## config.mk

```make
export PLATFORM = asap7
export DESIGN_NAME = rf_2r1w_sync
export DESIGN_NICKNAME = d
export VERILOG_FILES = /design/src/rtl/rf_2r1w_sync.sv
export SDC_FILE = /design/constraint.sdc
export NUM_CORES = 1
export LEC_CHECK = 0
export ABC_AREA = 0
export BUFFER_PORTS_ARGS = -buffer_cell BUFx2_ASAP7_75t_R
export CORE_MARGIN = 1.5
export CORE_UTILIZATION = 58
export CORNER = TC
export DETAILED_ROUTE_END_ITERATION = 8
export HOLD_SLACK_MARGIN = 3.0
export PLACE_DENSITY_LB_ADDON = 0.05
export SLEW_MARGIN = 20
export SYNTH_ARGS = -nofsm -noshare
export SYNTH_HDL_FRONTEND = slang
export SYNTH_SLANG_ARGS = --single-unit
```

## constraint.sdc

```tcl
# times in ps, capacitances in fF
create_clock -name clk -period 190 [get_ports clk]
set_input_delay 19 -clock clk [delete_from_list [all_inputs] [get_ports clk]]
set_output_delay 19 -clock clk [all_outputs]
set_load 2 [all_outputs]
```

## src/rtl/rf_2r1w_sync.sv

```systemverilog
// Two-read, one-write register file with registered read ports, optional write-to-read bypass,
// synchronous clear-all and a read-valid strobe. Define RF_ZERO_REG_EN to hardwire register 0 to zero.
module rf_2r1w_sync #(
    parameter int DW     = 4,
    parameter int AW     = 2,
    parameter int BYPASS = 1
) (
    input  logic          clk,
    input  logic          reset,
    input  logic          re,
    input  logic [AW-1:0] ra,
    input  logic [AW-1:0] rb,
    input  logic          we,
    input  logic [AW-1:0] wa,
    input  logic [DW-1:0] wd,
    input  logic          clr,
    output logic [DW-1:0] a,
    output logic [DW-1:0] b,
    output logic          rvalid
);

    localparam int DEPTH = 1 << AW;

    logic [DW-1:0] regs [DEPTH];
    logic          wr_en;
    logic [DW-1:0] a_next;
    logic [DW-1:0] b_next;

    // clr wins over a same-cycle write; with a zero register, writes to entry 0 are discarded
`ifdef RF_ZERO_REG_EN
    assign wr_en = we && !clr && (wa != '0);
`else
    assign wr_en = we && !clr;
`endif

    always_ff @(posedge clk or posedge reset) begin
        if (reset) begin
            for (int i = 0; i < DEPTH; i++) begin
                regs[i] <= '0;
            end
        end else if (clr) begin
            for (int i = 0; i < DEPTH; i++) begin
                regs[i] <= '0;
            end
        end else if (wr_en) begin
            regs[wa] <= wd;
        end
    end

    always_comb begin
        a_next = regs[ra];
        b_next = regs[rb];
        if ((BYPASS != 0) && wr_en) begin
            if (wa == ra) begin
                a_next = wd;
            end
            if (wa == rb) begin
                b_next = wd;
            end
        end
`ifdef RF_ZERO_REG_EN
        if (ra == '0) begin
            a_next = '0;
        end
        if (rb == '0) begin
            b_next = '0;
        end
`endif
        // a read issued alongside clr sees the cleared file
        if (clr) begin
            a_next = '0;
            b_next = '0;
        end
    end

    always_ff @(posedge clk or posedge reset) begin
        if (reset) begin
            a      <= '0;
            b      <= '0;
            rvalid <= 1'b0;
        end else begin
            rvalid <= re;
            if (re) begin
                a <= a_next;
                b <= b_next;
            end
        end
    end

endmodule

```

# After elaboration in Yosys (flattened, before gate mapping)
# Cells that the tools add are included.
# Widths: inputs -> output; s select.
# word_totals
reg_bits	25
elab_cells	37
input_bits	15
# classes
muxes	17
reduce_logical	4
bitwise	3
eq_ne	2
n_lt_le_gt_ge	4
# ops
cell	count
$mux 4	11
$mux 16	2
$bmux 4 s2	2
$bwmux 16	1
$ge 3x3->1 const B	3
$not 2->3	3
$demux 4 s2	1
$eq 2x2->1	2
$lt 3x1->1 const B	1
$logic_and 1x1->1	2
$reduce_bool 2->1	1
$logic_not 1->1	1

# Longest topological paths before layout
# Gate-level depths: netlist (run 1).
# depth
word_depth	8
depth_mapped	6
depth_no_buf	4

# Worst setup path after synthesis (run 1)
# Ideal clock, no wire load.
# synth_timing
path_type	reg-to-reg
start	register regs[4] in the netlist's numbering
end	register a[0]
setup_time_ps	8.7
required_ps	181.3
setup_slack_ps	14.9
arrival_ps	166.4
path_stages_with_launch	5
synth_period_minus_slack_ps	175.1
cell_sequence	DFFASRHQNx1 NAND2x1 OA211x2 OR3x1 AO32x1
# synth_via
elab_chain_cells	6
# synth_lines
item	line_no	source
start, declared	24	logic [DW-1:0] regs [DEPTH];
start signal, assigned by index	46	regs[wa] <= wd;
$bmux 4 s2 (*)	51	a_next = regs[ra];
$mux 4 (not written as such) (*) (2 in a row)	51	
$mux 4	54	if (wa == ra) begin
$mux 4 (*)	53	if ((BYPASS != 0) && wr_en) begin
$mux 4 (*)	70	if (clr) begin
end signal, assigned	84	a <= a_next;
end, declared	17	output logic [DW-1:0] a,
# Every way passes the cells marked *; elsewhere a longest branch is shown, timed or not. The select of a mux whose other input is x is not followed.
# A chain may end at the register's enable or synchronous reset.

# Worst setup path after layout (run 1)
# layout_timing
start	register regs[5] in the netlist's numbering
end	register a[1]
# The elaborated chain is that of the path after synthesis.

==> metrics.md, run 1 <==
| Metric | Value |
|---|---|
| Status | complete, no violations |
| Die Ht | 9.31 um |
| Gr usage total | approximately 6.4% |
| Register area share after synthesis | about two fifths |
| Port bufs | 23 |
| Total gr overflow | 0 |
| Area growth syn-to-layout | 19.2% |
| FF-to-FF path depth | 4 |
| Vias in the first global route | 1631 |
| Syn_area_per_cell | 0.138 um^2 |
| Worst-path clk slew | approximately 46 ps |
| CTS Buffer Depth | 2 |
| Worst hold slack | 4.05 ps |
| Sw frac | 36.8% |
| Setup WS pre-CTS | -3.26 ps |
| Worst Path Arrival | 239 ps |
| Avg Vias per Cell | 6.34 |
| Floorplan die area | 86.7 um^2 |
| Startpoint Class | flip-flop |
| Routed WL | roughly 450 um |
| Fin. Hold Viols | 0 |
| Adder-cell share of the synthesized area | 0% |
| Max VDD drop | between 3 and 4 mV |
| Post-Route Skew | 5.17 ps |
| Resized Gates After CTS | 0 |
| P_sw | 0.103 mW |
| Worst R2R Start | regs[5] |
| Core ar. | 37.2 um^2 |
| Compound-Gate Fraction of Synth Area | a little over 20% |
| Ratio of cells with drive above 1 in the final layout | 40.6% |
| FILL cells | 195 |
| Lkg Pwr | 18.7 nW |
| Period utilization | approximately 99% |
| CP required | about 240 ps |
| DR pass1 iterations | 4 |
| Int Pwr | 0.177 mW |
| Cell count after synthesis | 167 |
| #FFs+latches synth | 25 |
| PD cells | 10200 nW/um^2 |
| Sink Count | 25 |
| Drt drc | 0 |
| I/O pin count | 24 |
| Fin crit period | 189 ps |
| TritonCTS Buffers | 3 |
| Power, Total | 0.280 mW |
| CP Max Fanout | 3 |
| Fmax | 5.30 GHz |
| Detailed Place HPWL | 346 um |
| Worst slew pin tran | 73.6 ps |
| Final setup viols | 0 |
| Synth warnings | 1 |
| Worst-Skew Late Latency | 52 ps |
| Largest net degree at the start of global routing | 26 |
| Most frequent cells in the layout | BUFx2 (34), NAND2x1 (32), OA211x2 (32) |
| Max Cap Violations | 0 |
| Vias | 1700 |
| Sequential power share | 42.3% |
| Reg2reg setup slack | roughly 1.3 ps |
| Row count | 22 |
| Gate power share | 32.9% |
| Htree depth | 1 |
| Die W | between 9 and 10 um |
| Hold crit path type | in -> async |
| Worst setup EP type | flip-flop |
| Slew Viols, Final | 0 |
| WL/cell | 1.67 um |
| Commonest non-fill, non-tap cell in the layout | BUFx2 |
| Routed Antenna Nets | 0 |
| Fin util | 74.1% |
| ANT cells | 0 |
| Crit Reg-Reg Endpoint | a[1] |
| Distinct cells, synth | 17 |
| Post-synthesis xor/xnor area fraction | ~5.7% |
| Kind of critical path | reg -> reg |
| Worst Setup Slack, final | 1.35 ps |
| Post-Syn Area | roughly 23 um^2 |
| Simple-Gate Fraction of Synth Area | 21.8% |
| Initial core utilization | 62.1% |
| Global-route wire length before repair | 748 um |
| Worst relative slew slack | between 70% and 80% |
| RSZ-0062 raised after global routing | true |
| Clk pwr share | ~25% |
| GP Congestion | 0.498 |
| CTS tree | built |
| Setup TNS | 0 ps |
| Starting DRT DRC Count | 34 |
| Final #Nets | 240 |
| Largest family of logic cells by synthesized area | simple AND/OR/NAND/NOR gates |
| Root buffer cell | BUFx2 |
==> logic make-up after synthesis <==
group                  after synthesis
AND/OR/NAND/NOR                     57
flip-flops                          25
XOR/XNOR                             8
buffers and inverters               36
other                                1
AO/OA/AOI/OAI                       40
==> metrics by stage <==
stage | cell area, um^2 | std cells
after CTS | 27.5 | 267
after global placement | 26.5 | 254
final | 27.6 | 268
after floorplan | 24.2 | 191
after detailed placement | 26.5 | 254
after global routing | 27.6 | 268
==> power by group through the flow <==
stage | combinational, mW | sequential, mW | clock, mW
6_report | 0.0923 | 0.119 | 0.0693
5_1_grt | 0.0970 | 0.119 | 0.0738
4_1_cts | 0.0917 | 0.119 | 0.0696
3_5_place_dp | 0.0880 | 0.122 | 0
3_3_place_gp | 0.0866 | 0.122 | 0
2_1_floorplan | 0.0705 | 0.122 | 0
==> synthesized netlist by cell type <==
cell type,count,area [um^2]
NAND2x1,32,2.80
OA211x2,32,3.73
DFFASRHQNx1,25,9.48
INVx1,25,1.09
OR3x1,12,1.05
AO32x1,8,0.933
OR2x2,8,0.700
BUFx2,5,0.365
BUFx6f,4,0.583
XNOR2x2,4,0.642
AND4x1,2,0.204
BUFx12f,2,0.525
OR4x1,2,0.204
XOR2x1,2,0.350
XOR2x2,2,0.321
AND2x2,1,0.0875
TIEHIx1,1,0.0437
==> critical path, cell delays in order (launching register included) <==
cell,delay (ps)
DFFASRHQNx1,80
NAND2x1,13
OA211x2,35
OR3x1,29
AO32x1,29
==> routing by layer <==
metal	vias up	wire length, um	GRT usage, %
M7	-	0	0
M1	658	-	-
M5	0	16	1.78
M4	18	31	1.44
M2	913	159	13.8
M6	0	0	0
M3	111	239	14.1
==> worst max-delay path by stage <==
| stage | start | endpoint | slack (ps) | cells after the start |
|---|---|---|---|---|
| finish | regs[5] | a[1] | 1 | 4 |
| global route | regs[5] | a[1] | -2 | 4 |
| CTS | regs[5] | a[1] | 1 | 4 |
| detailed placement | wa[1] | regs[15] | -3 | 5 |
| global placement | wa[1] | regs[8] | -2 | 5 |
| floorplan | regs[4] | a[0] | 15 | 4 |
==> registers in the layout, summed over array words and instances (netlist names) <==
name,flops
regs,16
a,4
rvalid,1
b,4
==> cell type report <==
cell class / count / area (um^2) / share of cell area, %
Inverter: 25 / 1.09 / 3.97
Multi-Input combinational cell: 105 / 11.0 / 40.0
Tap cell: 44 / 1.28 / 4.66
Sequential cell: 25 / 9.48 / 34.4
Timing Repair Buffer: 40 / 3.28 / 11.9
Clock inverter: 1 / 0.0875 / 0.317
Clock buffer: 3 / 0.219 / 0.794
Tie cell: 25 / 1.09 / 3.97
==> repair_timing <==
item,CTS,global route
hold buffers,8,0
endpoints found under the setup margin,1,2
pin swaps,1,2
setup buffers,1,1
endpoints found under the hold margin,47,0
No activity file was read; power rests on OpenSTA's default activity.
==> run 2, diff against run 1 <==
Settings changed: MAX_ROUTING_LAYER from default to M5.
==> metrics.md, run 2 (synthesis results as in run 1) <==
| Metric | Value |
|---|---|
| Status | finished with violations (was complete, no violations) |
| Failing checks | negative setup slack |
| Max VDD drop | 4.55 mV (was 3.92 mV) |
| Dpl cells | 254 (unchanged) |
| WL M2 | 159 um (unchanged) |
| FILL cells | 209 (was 195) |
| Routed WL | 445 um (was 447 um) |
| Max Cap Violations | 0 (unchanged) |
| Slew Viols, Final | 0 (unchanged) |
| GP Congestion | 0.556 (was 0.498) |
| Ratio of cells with drive above 1 in the final layout | 41.2% (was 40.6%) |
| Area of the multi-input gates | 11.0 um^2 (unchanged) |
| Most frequent cells in the layout | BUFx2 (34), NAND2x1 (32), OA211x2 (32) (unchanged) |
| Core ar. | 37.2 um^2 (unchanged) |
| Drt drc | 0 (unchanged) |
| Total gr overflow | 0 (unchanged) |
| Final cell count without fillers | 270 (was 268) |
| Worst setup EP type | flip-flop (unchanged) |
| I/O pin count | 24 (unchanged) |
| Worst-path cell chain | NAND2x1 > OA211x2 > OR3x1 > AO32x1 (unchanged) |
| WL/cell | 1.65 um (was 1.67 um) |
| CP required | 239 ps (was 240 ps) |
| M4 wire len | 39 um (was 31 um) |
| Kind of critical path | reg -> reg (unchanged) |
| Worst relative slew slack | 76.6% (was 77.0%) |
| Worst Path Arrival | 240 ps (was 239 ps) |
| Final setup viols | 1 (was 0) |
| Sink Count | 25 (unchanged) |
| Reg2reg setup slack | -0.8 ps (was 1 ps) |
| CP max stage delay | 80 ps (about the same) |
| DR pass1 iterations | 2 (was 4) |
| Power, Total | 0.281 mW (was 0.280 mW) |
| Worst Setup Slack, final | -0.777 ps (was 1.35 ps) |
| Resized Gates After CTS | 0 (unchanged) |
| Area growth syn-to-layout | 20.0% (was 19.2%) |
| Crit Reg-Reg Endpoint | a[1] (unchanged) |
| Fin crit period | 191 ps (was 189 ps) |
| Largest register FFs | 16 (unchanged) |
| Detailed Place HPWL | 353 um (was 346 um) |
| Post-route cell area | 27.7 um^2 (was 27.6 um^2) |
| Die W | 9.31 um (unchanged) |
| Post-Route Skew | 5.34 ps (was 5.17 ps) |
| Biggest regs | regs: 16 flops, a: 4 flops, b: 4 flops (unchanged) |
| Period utilization | 100% (was 99.3%) |
| Initial core utilization | 62.1% (unchanged) |
| Floorplan die area | 86.7 um^2 (unchanged) |
| Largest net degree at the start of global routing | 26 (unchanged) |
| Vias in the first global route | 1632 (was 1631) |
| Global-route wire length before repair | 739 um (was 748 um) |
| Port bufs | 23 (unchanged) |
| CTS tree | built (unchanged) |
| Gr usage total | 8.40% (was 6.44%) |
| Worst R2R Start | regs[5] (unchanged) |
| Worst-Skew Late Latency | 52 ps (about the same) |
| Worst slew pin tran | 75.0 ps (was 73.6 ps) |
| Hold crit path type | in -> async (unchanged) |
| Starting DRT DRC Count | 46 (was 34) |
| RSZ-0062 raised after global routing | true (unchanged) |
| FF-to-FF path depth | 4 (unchanged) |
| DR WL M3 | 226 um (was 239 um) |
| Row count | 22 (unchanged) |
| Setup TNS | -0.777 ps (was 0 ps) |
| Startpoint Class | flip-flop (unchanged) |
| Placed cell area | 26.5 um^2 (unchanged) |
| Die Ht | 9.31 um (unchanged) |
| Vias | 1736 (was 1700) |
| Worst-path clk slew | 47 ps (was 46 ps) |
| CP Max Fanout | 3 (unchanged) |
| Final #Nets | 242 (was 240) |
| Root buffer cell | BUFx2 (unchanged) |
| ANT cells | 0 (unchanged) |
| Biggest register | regs (unchanged) |
| Avg Vias per Cell | 6.43 (was 6.34) |
| Commonest non-fill, non-tap cell in the layout | BUFx2 (unchanged) |
| Fin. Hold Viols | 0 (unchanged) |
| Routed Antenna Nets | 0 (unchanged) |
| Area occupied by registers | 9.48 um^2 (unchanged) |
| Slowest CP cell | DFFASRHQNx1 (unchanged) |
| PD cells | 10100 nW/um^2 (was 10200 nW/um^2) |
| TritonCTS Buffers | 3 (unchanged) |
| Fmax | 5.24 GHz (was 5.30 GHz) |
| CTS Buffer Depth | 2 (unchanged) |
| Htree depth | 1 (unchanged) |
| Highest metal used | M5 (unchanged) |
| Lkg Pwr | 19.1 nW (was 18.7 nW) |
==> run 2: timing repair <==
item                                    CTS  global route
endpoints found under the setup margin    0             5
setup buffers                             0             4
endpoints found under the hold margin    45             0
hold buffers                              8             0
==> run 2: worst max path at each step <==
stage / endpoint / from / slack [ps]
floorplan: a[0] / regs[4] / 15
global placement: regs[8] / wa[1] / -2
detailed placement: regs[14] / wa[1] / -3
CTS: a[1] / regs[5] / 0.9
global route: a[1] / regs[5] / -4
finish: a[1] / regs[5] / -0.8
==> run 2: layout make-up <==
| class | instances | share of cell area [%] |
|---|---|---|
| Multi-Input combinational cell | 105 | 39.7 |
| Tap cell | 44 | 4.63 |
| Clock buffer | 3 | 0.789 |
| Clock inverter | 1 | 0.315 |
| Timing Repair Buffer | 42 | 12.5 |
| Tie cell | 25 | 3.94 |
| Sequential cell | 25 | 34.2 |
| Inverter | 25 | 3.94 |
==> run 2: metrics by stage <==
step | hold slack [ps] | setup slack (ps) | utilization (%)
final | 2.73 | -0.777 | 74.5
after global placement | 28.3 | -1.88 | 71.2
after detailed placement | 28.4 | -3.05 | 71.2
after floorplan | 8.62 | 14.9 | -
after global routing | 3.53 | -3.84 | 74.5
after CTS | 5.03 | 0.891 | 73.6
==> run 2: metal layers <==
layer / track usage (%) / vias to the layer above
M1: - / 662
M7: - / -
M2: 14.1 / 933
M3: 13.5 / 122
M5: 2.12 / 0
M4: 1.49 / 19
M6: - / 0
==> run 2: power breakdown <==
part	total (mW)	leakage, nW	switching (mW)	internal (mW)
logic	0.0932	15.0	0.0462	0.0469
clock network	0.0699	0.307	0.0507	0.0191
registers	0.118	3.80	0.00669	0.112
total	0.281	19.1	0.104	0.178
==> run 2: worst max-delay path: cells and delay by family (launching register included) <==
kind             cells  cell delay [ps]
flip-flops           1               80
AND/OR/NAND/NOR      2               42
AO/OA/AOI/OAI        2               65
